$ cat config.mk
export PLATFORM = asap7
export DESIGN_NAME = axis_stream_packer
export DESIGN_NICKNAME = d
export VERILOG_FILES = /design/src/rtl/axis_stream_packer.sv
export SDC_FILE = /design/constraint.sdc
export NUM_CORES = 1
export LEC_CHECK = 0
export BUFFER_PORTS_ARGS = -buffer_cell BUFx4_ASAP7_75t_R
export CAP_MARGIN = 15
export CORE_ASPECT_RATIO = 1.2
export CORE_MARGIN = 1.2
export CORE_UTILIZATION = 40
export CORNER = BC
export DETAILED_ROUTE_END_ITERATION = 10
export PLACE_DENSITY = 0.7
export SLEW_MARGIN = 20
export SYNTH_ARGS = -nofsm -noshare
export SYNTH_HDL_FRONTEND = slang
export SYNTH_SLANG_ARGS = --single-unit
$ cat constraint.sdc
# times in ps, capacitances in fF
create_clock -name clk -period 790 [get_ports clk]
set_input_delay 39.5 -clock clk [delete_from_list [all_inputs] [get_ports clk]]
set_output_delay 39.5 -clock clk [all_outputs]
set_load 2 [all_outputs]
$ cat src/rtl/axis_stream_packer.sv
// AXI-Stream byte packer: optional LSB-aligned header beat followed by MSB-aligned partial-keep
// data beats, repacked so that every output beat is full except the tlast beat.
module axis_stream_packer #(
  parameter int DATA_WD      = 32,
  parameter int DATA_BYTE_WD = DATA_WD / 8,
  parameter int BYTE_CNT_WD  = $clog2(DATA_BYTE_WD),
  parameter bit HDR_EN       = 1'b1
) (
  input  logic                    clk,
  input  logic                    rst,
  input  logic                    hdr_valid,
  input  logic [DATA_WD-1:0]      hdr_data,
  input  logic [DATA_BYTE_WD-1:0] hdr_keep,
  output logic                    hdr_ready,
  input  logic                    s_valid,
  input  logic [DATA_WD-1:0]      s_data,
  input  logic [DATA_BYTE_WD-1:0] s_keep,
  input  logic                    s_last,
  output logic                    s_ready,
  output logic                    m_valid,
  output logic [DATA_WD-1:0]      m_data,
  output logic [DATA_BYTE_WD-1:0] m_keep,
  output logic                    m_last,
  input  logic                    m_ready,
  output logic                    keep_err
);

  localparam int CW = BYTE_CNT_WD + 2;
  localparam logic [CW-1:0] W_C = CW'(DATA_BYTE_WD);

  typedef enum logic [1:0] {
    ST_HDR   = 2'd0,
    ST_DATA  = 2'd1,
    ST_FLUSH = 2'd2
  } state_t;

  localparam state_t IDLE_ST = HDR_EN ? ST_HDR : ST_DATA;

  function automatic logic [CW-1:0] popcount(input logic [DATA_BYTE_WD-1:0] k);
    logic [CW-1:0] c;
    c = '0;
    for (int i = 0; i < DATA_BYTE_WD; i++) begin
      c = c + {{(CW-1){1'b0}}, k[i]};
    end
    return c;
  endfunction

  function automatic logic [DATA_BYTE_WD-1:0] top_mask(input logic [CW-1:0] cnt);
    logic [DATA_BYTE_WD-1:0] m;
    for (int i = 0; i < DATA_BYTE_WD; i++) begin
      m[DATA_BYTE_WD-1-i] = (CW'(i) < cnt);
    end
    return m;
  endfunction

  function automatic logic [DATA_BYTE_WD-1:0] low_mask(input logic [CW-1:0] cnt);
    logic [DATA_BYTE_WD-1:0] m;
    for (int i = 0; i < DATA_BYTE_WD; i++) begin
      m[i] = (CW'(i) < cnt);
    end
    return m;
  endfunction

  function automatic logic [DATA_WD-1:0] byte_expand(input logic [DATA_BYTE_WD-1:0] m);
    logic [DATA_WD-1:0] e;
    for (int i = 0; i < DATA_BYTE_WD; i++) begin
      e[8*i +: 8] = {8{m[i]}};
    end
    return e;
  endfunction

  state_t                  state_q, state_d;
  logic [DATA_WD-1:0]      res_q, res_d;
  logic [CW-1:0]           rc_q, rc_d;
  logic                    m_valid_q, m_valid_d;
  logic [DATA_WD-1:0]      m_data_q, m_data_d;
  logic [DATA_BYTE_WD-1:0] m_keep_q, m_keep_d;
  logic                    m_last_q, m_last_d;
  logic                    keep_err_q, keep_err_d;

  logic                    out_free;
  logic [CW-1:0]           s_cnt, hdr_cnt, tot;
  logic [DATA_WD-1:0]      s_masked, hdr_res;
  logic [2*DATA_WD-1:0]    cat;
  logic                    s_keep_bad, hdr_keep_bad;

  // Residue bytes beyond rc are always zero, so OR-ing in the shifted input forms {residue,in}.
  always_comb begin
    out_free     = !m_valid_q || m_ready;
    s_cnt        = popcount(s_keep);
    hdr_cnt      = popcount(hdr_keep);
    tot          = rc_q + s_cnt;
    s_masked     = s_data & byte_expand(top_mask(s_cnt));
    cat          = {res_q, {DATA_WD{1'b0}}} | ({s_masked, {DATA_WD{1'b0}}} >> {rc_q, 3'b000});
    hdr_res      = (hdr_data & byte_expand(low_mask(hdr_cnt))) << {W_C - hdr_cnt, 3'b000};
    s_keep_bad   = (s_keep != top_mask(s_cnt));
    hdr_keep_bad = (hdr_keep != low_mask(hdr_cnt));
  end

  // Next-state, residue update and output-register load.
  always_comb begin
    state_d    = state_q;
    res_d      = res_q;
    rc_d       = rc_q;
    m_valid_d  = m_valid_q;
    m_data_d   = m_data_q;
    m_keep_d   = m_keep_q;
    m_last_d   = m_last_q;
    keep_err_d = keep_err_q;
    hdr_ready  = 1'b0;
    s_ready    = 1'b0;
    if (out_free) begin
      m_valid_d = 1'b0;
    end else begin
      m_valid_d = m_valid_q;
    end
    case (state_q)
      ST_HDR: begin
        hdr_ready = 1'b1;
        if (hdr_valid) begin
          res_d      = hdr_res;
          rc_d       = hdr_cnt;
          keep_err_d = keep_err_q | hdr_keep_bad;
          state_d    = ST_DATA;
        end else begin
          state_d = ST_HDR;
        end
      end
      ST_DATA: begin
        s_ready = out_free;
        if (s_valid && out_free) begin
          keep_err_d = keep_err_q | s_keep_bad;
          if (s_last && (tot <= W_C)) begin
            m_valid_d = 1'b1;
            m_data_d  = cat[2*DATA_WD-1 -: DATA_WD];
            m_keep_d  = top_mask(tot);
            m_last_d  = 1'b1;
            res_d     = '0;
            rc_d      = '0;
            state_d   = IDLE_ST;
          end else if (tot >= W_C) begin
            // A last beat that overflows one output beat leaves residue for FLUSH.
            m_valid_d = 1'b1;
            m_data_d  = cat[2*DATA_WD-1 -: DATA_WD];
            m_keep_d  = '1;
            m_last_d  = 1'b0;
            res_d     = cat[DATA_WD-1:0];
            rc_d      = tot - W_C;
            state_d   = s_last ? ST_FLUSH : ST_DATA;
          end else begin
            res_d = cat[2*DATA_WD-1 -: DATA_WD];
            rc_d  = tot;
          end
        end else begin
          state_d = ST_DATA;
        end
      end
      ST_FLUSH: begin
        if (out_free) begin
          m_valid_d = 1'b1;
          m_data_d  = res_q;
          m_keep_d  = top_mask(rc_q);
          m_last_d  = 1'b1;
          res_d     = '0;
          rc_d      = '0;
          state_d   = IDLE_ST;
        end else begin
          state_d = ST_FLUSH;
        end
      end
      default: begin
        state_d = IDLE_ST;
      end
    endcase
  end

  // State, residue and output registers.
  always_ff @(posedge clk) begin
    if (rst) begin
      state_q    <= IDLE_ST;
      res_q      <= '0;
      rc_q       <= '0;
      m_valid_q  <= 1'b0;
      m_data_q   <= '0;
      m_keep_q   <= '0;
      m_last_q   <= 1'b0;
      keep_err_q <= 1'b0;
    end else begin
      state_q    <= state_d;
      res_q      <= res_d;
      rc_q       <= rc_d;
      m_valid_q  <= m_valid_d;
      m_data_q   <= m_data_d;
      m_keep_q   <= m_keep_d;
      m_last_q   <= m_last_d;
      keep_err_q <= keep_err_d;
    end
  end

  assign m_valid  = m_valid_q;
  assign m_data   = m_data_q;
  assign m_keep   = m_keep_q;
  assign m_last   = m_last_q;
  assign keep_err = keep_err_q;

endmodule
==> impl_results.md, run 1 <==
* Die area at 330 um2
* DR pass1 iterations at 4
* Leak pwr at 67.9 nW
* Sequential fraction of the synthesis area at 22.6%
* Number of maximum-capacitance constraint violations at 0
* Data required time at the worst endpoint at 826 ps
* Global-route wire length before repair at 4500 um
* DIE HEIGHT at 19.7 um
* Critical path fanouts, max at 26
* Share of the clock period used by the worst path after layout at 71.2%
* Fmax at 1780 MHz
* Post-cts sizing count at 0
* Cell at the slowest stage of the critical path: FAx1
* Number of global-route vias before repair at 7752
* Crit path buffers/inverters at 3
* Count of antenna-violating nets left after detailed routing at 0
* Post-synthesis cell count at 831
* Routed M4 length at just under 500 um
* Number of vias after detailed routing at about 9000
* Area fraction of the dominant cell type after synthesis at 22.6%
* Number of buffer cells added on primary ports at 118
* Die width at approximately 17 um
* Placement Cell Area at 110 um2
* Post-synth cell types at 43
* Synth cell count leaders: 92 x AO21x1, 86 x INVx1, 77 x DFFHQNx1
* Type of the worst min-delay path: input port to flop
* Final weighted congestion in routability-driven placement at approximately 0.68
* Starting Density at 40.8%
* M2 Routed Length at 998 um
* Crit path top cell by count: XNOR2x2
* Core area at between 200 and 250 um2
* # DRC at 0
* Count of boundary I/O pins at 119
* Post-synthesis average cell area at 0.120 um2
* Post-Syn Area at 99.3 um2
* Status: finished, final reports clean
* Yosys Warn Count at 1
* Sum of negative setup slack at 0 ps
* Number of buffers created by CTS at 9
* WL/cell at ~3.0 um
* Arrival time at the worst endpoint at 598 ps
* Number of design-rule violations left by the first detailed-router iteration at 284
* Fin crit period at around 560 ps
* Relative max-transition margin at 32.8%
* Fillers at 1307
* Actual transition at the worst max-transition pin at 215 ps
* Detail Placement HPWL at roughly 2400 um
* RSZ-0062 raised after global routing: false
* Total global routing overflow at 0
* Worst voltage drop across the vdd grid at between 1000 and 1500 uV
* Via density per instance at 8.84
* Post-layout instance area at 113 um2
* Sum of routed wire length over all layers at about 3100 um
* Largest net degree at the start of global routing at 42
* Hold Vio Cnt, Final at 0
* Clock tree buffer depth at 2
* Number of failing setup endpoints in the final timing report at 0
* Net count of the mapped netlist at 912
* Clock-pin transition on the worst setup and hold timing paths at 21 ps
* Inserted Diodes at 0
* Fraction of final layout cells with drive strength greater than 1 at between 40% and 50%
* Most repeated cell in the gate-level netlist after synthesis: AO21x1
* H-Tree Level Count at 3
* Area growth from synthesis to final layout at 13.4%
* Final nets at 974
* P per Cell Area at 5370 nW/um2
* Cell types with the largest area share after synthesis: DFFHQNx1 23%, AO21x1 8.1%, AO221x1 7.0%, OA211x2 6.6%, OA21x2 6.6%
* Largest stage delay on the critical path at approximately 170 ps
* Critical path class: input port to flop
* CTS Hold Buffers Added at 0
* Async SR Flop Fraction at 0%
* Count of pins over their slew limit at 0
* Main flop type after synthesis: DFFHQNx1
* Setup crit start kind: input port
* Rows at 63
* All-Layer GR Usage at 10.9%
* Post-CTS setup buffer count at 0
* Setup clock skew after layout at roughly 4.0 ps
* CTS tree: built
* TritonCTS Sinks at just under 80
* Cell-by-cell trace of the critical path: BUFx4 > FAx1 > INVx2 > NAND2x1 > XNOR2x2 > FAx1 > XNOR2x2 > XNOR2x2 > AND4x2 > AOI21x1 > BUFx6f > OA211x2 > AOI211x1
* Dominant cell type by area after synthesis: DFFHQNx1
* Wire length on M3 at 1470 um
* Crit path max-delay family: adder cells
* Flip-flop and latch count after synthesis at 77
* Sort of element at the end of the critical path: flop
* Clk Latency, worst-skew pair at around 50 ps
* Library cell used as clock root buffer: BUFx4
## through the flow
stage / instances / hold WS [ps] / utilization [%] / setup WS (ps) / power (mW)
finish: 1024 / 18.2 / 46.3 / 228 / 0.605
global route: 1024 / 16.8 / 46.3 / 219 / 0.618
CTS: 1024 / 17.1 / 46.3 / 238 / 0.601
detailed placement: 1008 / 40.0 / 45.2 / 182 / 0.472
global placement: 1006 / 40.3 / 45.1 / 180 / 0.471
floorplan: 831 / 39.0 / - / 411 / 0.419
## routing by layer
layer  part of all wire, %  up-vias  track usage (%)
M7                       0        -                0
M3                      48      872             21.9
M6                       0        0                0
M2                      32     4787             24.7
M5                     3.8        2             2.98
M4                      16      124             3.45
M1                       -     3263                -
## cell usage in the layout, fill, tap and decap left out, types with 9 or more instances in the layout
cell type / count
NAND2x1: 31
OAI21x1: 15
DFFHQNx1: 77
OA21x2: 64
AOI211x1: 31
AO21x1: 92
AO22x1: 9
AND2x2: 65
BUFx4: 127
AOI21x1: 25
OA211x2: 56
NOR2x1: 13
AO222x2: 11
AND3x1: 32
XNOR2x2: 9
AO221x1: 48
AND4x1: 10
INVx1: 86
AO32x1: 33
## sequential cells by signal, summed over array words and instances (netlist names)
register  count
m_keep        4
res_q        32
state_q       2
keep_err      1
m_last        1
rc_q          4
m_valid       1
m_data       32
## cells by family (layout without fill, tap and decap cells)
family,after synthesis,after routing,share of synthesized area [%]
buffers and inverters,160,227,9.52
flip-flops,77,77,22.6
AND/OR/NAND/NOR,168,168,15.3
XOR/XNOR,11,11,1.78
AO/OA/AOI/OAI,411,411,50.1
adder cells (fa/ha/maj),4,4,0.748
## report_power, final
part | leakage [nW] | internal, mW | switching [mW]
registers | 12.5 | 0.169 | 0.0156
clock network | 2.10 | 0.0728 | 0.0610
logic | 53.3 | 0.138 | 0.148
## worst min-delay path, cell delays in order
cell,delay [ps]
BUFx4,19
AOI21x1,8
OA21x2,16
## path summary, 6_finish.rpt
| path | startpoint | end | slack [ps] | cells after the start |
|---|---|---|---|---|
| setup / recovery | s_keep[1] | m_data[8] | 228 | 13 |
| hold / removal | s_last | state_q[0] | 18 | 3 |
| setup reg to reg | rc_q[0] | m_data[8] | 289 | 10 |
| hold reg to reg | m_data[10] | m_data[10] | 40 | 1 |
## layout make-up
| class | count | area (um2) | share of cell area [%] |
|---|---|---|---|
| clock inverter | 4 | 0.569 | 0.505 |
| tap | 126 | 3.67 | 3.26 |
| inverter | 89 | 3.95 | 3.51 |
| clock buffer | 12 | 2.03 | 1.80 |
| timing repair buffer | 122 | 12.5 | 11.1 |
| multi-input combinational | 594 | 67.4 | 59.9 |
| sequential | 77 | 22.5 | 19.9 |
No activity file was read; power rests on OpenSTA's default activity.
==> run 2: changes to the inputs <==
- clock period: 790 -> 540 ps (I/O delays scaled with it)
==> impl_results.md, run 2 (same netlist as run 1, synthesis figures left out) <==
* Placement Cell Area at 111 um2
* Placement-stage worst setup slack at ~74 ps
* Die area at 330 um2
* Leak pwr at a little under 70 nW
* Final weighted congestion in routability-driven placement at 0.648
* Status: finished, final reports clean
* Rows at 63
* Number of design-rule violations left by the first detailed-router iteration at 284
* Post-layout instance area at approximately 110 um2
* Cells on worst reg2reg path at 11
* Detail Placement HPWL at ~2400 um
* Non-Filler Instances at 1029
* Final worst hold slack at just over 6 ps
* Sum of negative setup slack at 0 ps
* Die width at between 15 and 20 um
* Number of buffer cells added on primary ports at between 100 and 150
* Register-to-register setup slack at around 150 ps
* WL/cell at between 3 and 4 um
* Count of pins over their slew limit at 0
* Total stage count of the critical path at 13
* Reg-to-reg critical path endpoint: m_data[26]
* Number of vias after detailed routing at 9164
* Setup crit start kind: input port
* Sum of routed wire length over all layers at 3110 um
* Final critical-path setup slack at 121 ps
* Routed M4 length at 443 um
* Post-cts sizing count at 0
* Relative max-transition margin at 33.5%
* Via density per instance at 8.91
* Sort of element at the end of the critical path: flop
* Global-route wire length before repair at 4580 um
* Fin crit period at 419 ps
* Cell at the slowest stage of the critical path: AND4x2
* Arrival time at the worst endpoint at 454 ps
* Post-CTS setup buffer count at 0
* # DRC at 0
* Clock-pin transition on the worst setup and hold timing paths at between 15 and 20 ps
* DIE HEIGHT at around 20 um
* Worst R2R Start: rc_q[0]
* DR pass1 iterations at 4
* Actual transition at the worst max-transition pin at 213 ps
* Fraction of final layout cells with drive strength greater than 1 at 41.3%
* Cell-by-cell trace of the critical path: BUFx4 > FAx1 > INVx2 > NAND2x1 > XNOR2x2 > FAx1 > XNOR2x2 > XNOR2x2 > AND4x2 > AOI21x1 > BUFx6f > OA211x2 > AOI211x1
* Area growth from synthesis to final layout at 13.4%
* Wire length on M3 at 1470 um
* Final nets at 979
* Number of failing setup endpoints in the final timing report at 0
* Number of maximum-capacitance constraint violations at 0
* Count of antenna-violating nets left after detailed routing at 0
* Clock tree buffer depth at 2
* Largest net degree at the start of global routing at 42
* Placed Cells at 1013
* Critical path fanouts, max at 26
* Starting Density at 40.8%
* Total global routing overflow at 0
* Hold Vio Cnt, Final at 0
* Critical path class: input port to flop
* Fmax at 2390 MHz
* Crit path buffers/inverters at 3
* Clk Latency, worst-skew pair at 49 ps
* Inserted Diodes at 0
* Setup clock skew after layout at 3.64 ps
* Number of global-route vias before repair at around 8000
* TritonCTS Sinks at 77
* Worst voltage drop across the vdd grid at between 1500 and 2000 uV
* CTS tree: built
* Timing endpoint of the critical path: m_data[26]
* Count of boundary I/O pins at 119
* RSZ-0062 raised after global routing: false
* Most common library cell in the layout ignoring fill and taps: BUFx4
* CTS Hold Buffers Added at 0
* Share of the clock period used by the worst path after layout at 77.6%
* Most frequent cells in the layout: 127 x BUFx4, 92 x AO21x1, 86 x INVx1
* Data required time at the worst endpoint at ~580 ps
* Type of the worst min-delay path: input port to flop
* P per Cell Area at 7750 nW/um2
* H-Tree Level Count at 3
* Crit path top cell by count: XNOR2x2
* Largest stage delay on the critical path at 57 ps
* Crit path max-delay family: compound AO/OA/AOI/OAI gates
* CP Launch Point: s_keep[1]
* Library cell used as clock root buffer: BUFx4
* M2 Routed Length at 1070 um
* Core area at 243 um2
* All-Layer GR Usage at 11.1%
* Number of buffers created by CTS at 9
[run 2: cell count changes in the layout (fill, tap and decap cells not counted), sizes merged]
cell,before,now
BUF,134,142
INV,92,90
CKINVDC,1,0
[run 2: worst reg2reg max path, stage by stage, from the launching register on]
cell and delay, ps:
DFFHQNx1 41, INVx1 7, BUFx3 28, NAND2x1 25, FAx1 18, XNOR2x2 27, XNOR2x2 29, AND4x2 57
AOI21x1 57, BUFx6f 32, OA211x2 41, AOI211x1 11
[run 2: where the power goes]
group	total, mW	internal (mW)	switching (mW)
Combinational	0.428	0.203	0.225
Sequential	0.265	0.248	0.0175
Clock	0.180	0.0992	0.0807
[run 2: how the worst min path moves through the flow]
stage / from / to / cells past startpoint / slack, ps
final: hdr_data[4] / res_q[4] / 3 / 6
after global routing: hdr_data[4] / res_q[4] / 3 / 5
after CTS: hdr_data[4] / res_q[4] / 3 / 4
after detailed placement: m_data[10] / m_data[10] / 1 / 40
after global placement: m_data[12] / m_data[12] / 1 / 40
after floorplan: hdr_data[4] / res_q[4] / 2 / 33
[run 2: area by class of cell]
cell class,instances,area (um2)
Multi-Input combinational cell,594,67.4
Inverter,89,3.95
Clock buffer,15,2.08
Clock inverter,1,0.0729
Sequential cell,77,22.5
Timing Repair Buffer,127,13.0
Fill cell,1285,131
Tap cell,126,3.67
[run 2: metrics by stage]
stage	utilization (%)	power [mW]
6_report	46.3	0.873
3_3_place_gp	45.3	0.693
2_1_floorplan	-	0.613
3_5_place_dp	45.4	0.695
4_1_cts	46.3	0.867
5_1_grt	46.3	0.893
[run 2: metal layers]
| metal | share of wire, % | vias to the layer above | global-route usage (%) |
|---|---|---|---|
| M7 | 0 | - | 0 |
| M6 | 0 | 0 | 0 |
| M5 | 4.1 | 0 | 3.53 |
| M4 | 14 | 113 | 3.17 |
| M3 | 47 | 816 | 21.7 |
| M2 | 34 | 4962 | 25.5 |
| M1 | - | 3273 | - |
==> run 3: changes to the inputs <==
- PLACE_DENSITY: 0.7 -> 0.72
- clock period: 540 -> 380 ps (I/O delays scaled with it)
==> impl_results.md, run 3 (same netlist as run 1, synthesis figures left out) <==
* Largest net degree at the start of global routing at 41
* Fillers at roughly 1300
* Cells on worst reg2reg path at 8
* Final weighted congestion in routability-driven placement at 0.644
* CTS Hold Buffers Added at 3
* Sort of element at the end of the critical path: flop
* Number of cells on the worst hold path at 3
* Most common library cell in the layout ignoring fill and taps: BUFx4
* Type of the worst min-delay path: input port to flop
* Leak pwr at ~69 nW
* Clock tree buffer depth at 2
* Rows at 63
* Clk Latency, worst-skew pair at slightly above 50 ps
* Placement-stage worst setup slack at 8.83 ps
* Non-Filler Instances at 1043
* TritonCTS Sinks at 77
* Number of buffer cells added on primary ports at 118
* Relative max-transition margin at between 60 and 70%
* Die area at 330 um2
* H-Tree Level Count at 3
* Number of vias after detailed routing at between 9000 and 10000
* Status: finished, final reports clean
* Count of boundary I/O pins at 119
* Global-route wire length before repair at 4520 um
* Most frequent cells in the layout: 127 x BUFx4, 92 x AO21x1, 86 x INVx1
* Number of design-rule violations left by the first detailed-router iteration at 251
* M2 Routed Length at around 1000 um
* Number of global-route vias before repair at roughly 8000
* Total design power at 1.22 mW
* Final nets at 993
* Total global routing overflow at 0
* Clock-pin transition on the worst setup and hold timing paths at 22 ps
* Die width at 16.8 um
* Post-CTS setup buffer count at 0
* Critical path class: input port to flop
* Fraction of final layout cells with drive strength greater than 1 at between 40% and 50%
* Critical path fanouts, max at 34
* Setup crit start kind: input port
* Worst voltage drop across the vdd grid at between 3000 and 4000 uV
* Fin crit period at 338 ps
* Inserted Diodes at 0
* Actual transition at the worst max-transition pin at 114 ps
* Data required time at the worst endpoint at 417 ps
* All-Layer GR Usage at 10.9%
* Final worst hold slack at 1.95 ps
* Number of maximum-capacitance constraint violations at 0
* Fmax at 2960 MHz
* Number of buffers created by CTS at 9
* DIE HEIGHT at 19.7 um
* Count of antenna-violating nets left after detailed routing at 0
* Area growth from synthesis to final layout at 14.4%
* Wire length on M3 at ~1400 um
* Setup clock skew after layout at 3.72 ps
* DR pass1 iterations at 4
* Routed M4 length at 461 um
* WL/cell at 2.93 um
* Count of pins over their slew limit at 0
* RSZ-0062 raised after global routing: false
* Sum of negative setup slack at 0 ps
* Library cell used as clock root buffer: BUFx4
* P per Cell Area at 10800 nW/um2
* Post-cts sizing count at 0
* # DRC at 0
* Arrival time at the worst endpoint at approximately 370 ps
* Starting Density at 40.8%
* Sum of routed wire length over all layers at 3050 um
* Core area at approximately 240 um2
* Share of the clock period used by the worst path after layout at 88.9%
* CTS tree: built
* Via density per instance at 8.79
* Number of failing setup endpoints in the final timing report at 0
* Placed Cells at 1024
* Detail Placement HPWL at 2340 um
* Hold Vio Cnt, Final at 0
* Final critical-path setup slack at ~42 ps
## run 3: changes by cell type in the layout (fill, tap and decap cells not counted), sizes merged
cell  delta
INV      +5
BUF      +9
## run 3: per-stage QoR
step           utilization [%]  instance area [um2]
6_report                  46.7                  114
5_1_grt                   46.7                  114
4_1_cts                   46.7                  114
3_5_place_dp              45.8                  112
3_3_place_gp              45.8                  112
2_1_floorplan                -                 99.3
## run 3: critical path, cell delays in order
cell      delay (ps)
BUFx4             18
FAx1              61
INVx2             12
NAND2x1           15
XNOR2x2           31
FAx1              19
XNOR2x2           31
XNOR2x2           22
AND4x2            37
AOI21x1           14
BUFx6f            19
OA211x2           45
AOI211x1          11
## run 3: area by class of cell
class	instances	area, um2	share of cell area (%)
multi-input combinational	594	67.4	59.3
tap	126	3.67	3.23
clock buffer	10	1.36	1.19
sequential	77	22.5	19.7
inverter	89	3.95	3.48
clock inverter	6	0.525	0.462
timing repair buffer	141	14.3	12.6
## run 3: final timing paths
check	endpoint	slack (ps)	from
setup / recovery	m_data[27]	42	s_keep[0]
hold reg to reg	m_data[16]	40	m_data[16]
setup reg to reg	m_data[27]	69	rc_q[1]
hold / removal	state_q[0]	2	hdr_valid
## run 3: metal layers
| layer | GRT usage [%] | share of wire (%) |
|---|---|---|
| M5 | 3.02 | 3.9 |
| M3 | 21.7 | 47 |
| M2 | 24.2 | 34 |
| M6 | 0 | 0.066 |
| M7 | 0 | 0 |
| M4 | 3.95 | 15 |
## run 3: where the power goes
part / total, mW / leakage, nW / internal, mW / switching, mW
combinational: 0.613 / 55.1 / 0.295 / 0.318
clock: 0.231 / 1.53 / 0.102 / 0.129
sequential: 0.378 / 12.5 / 0.352 / 0.0262
total: 1.22 / 69.2 / 0.749 / 0.474
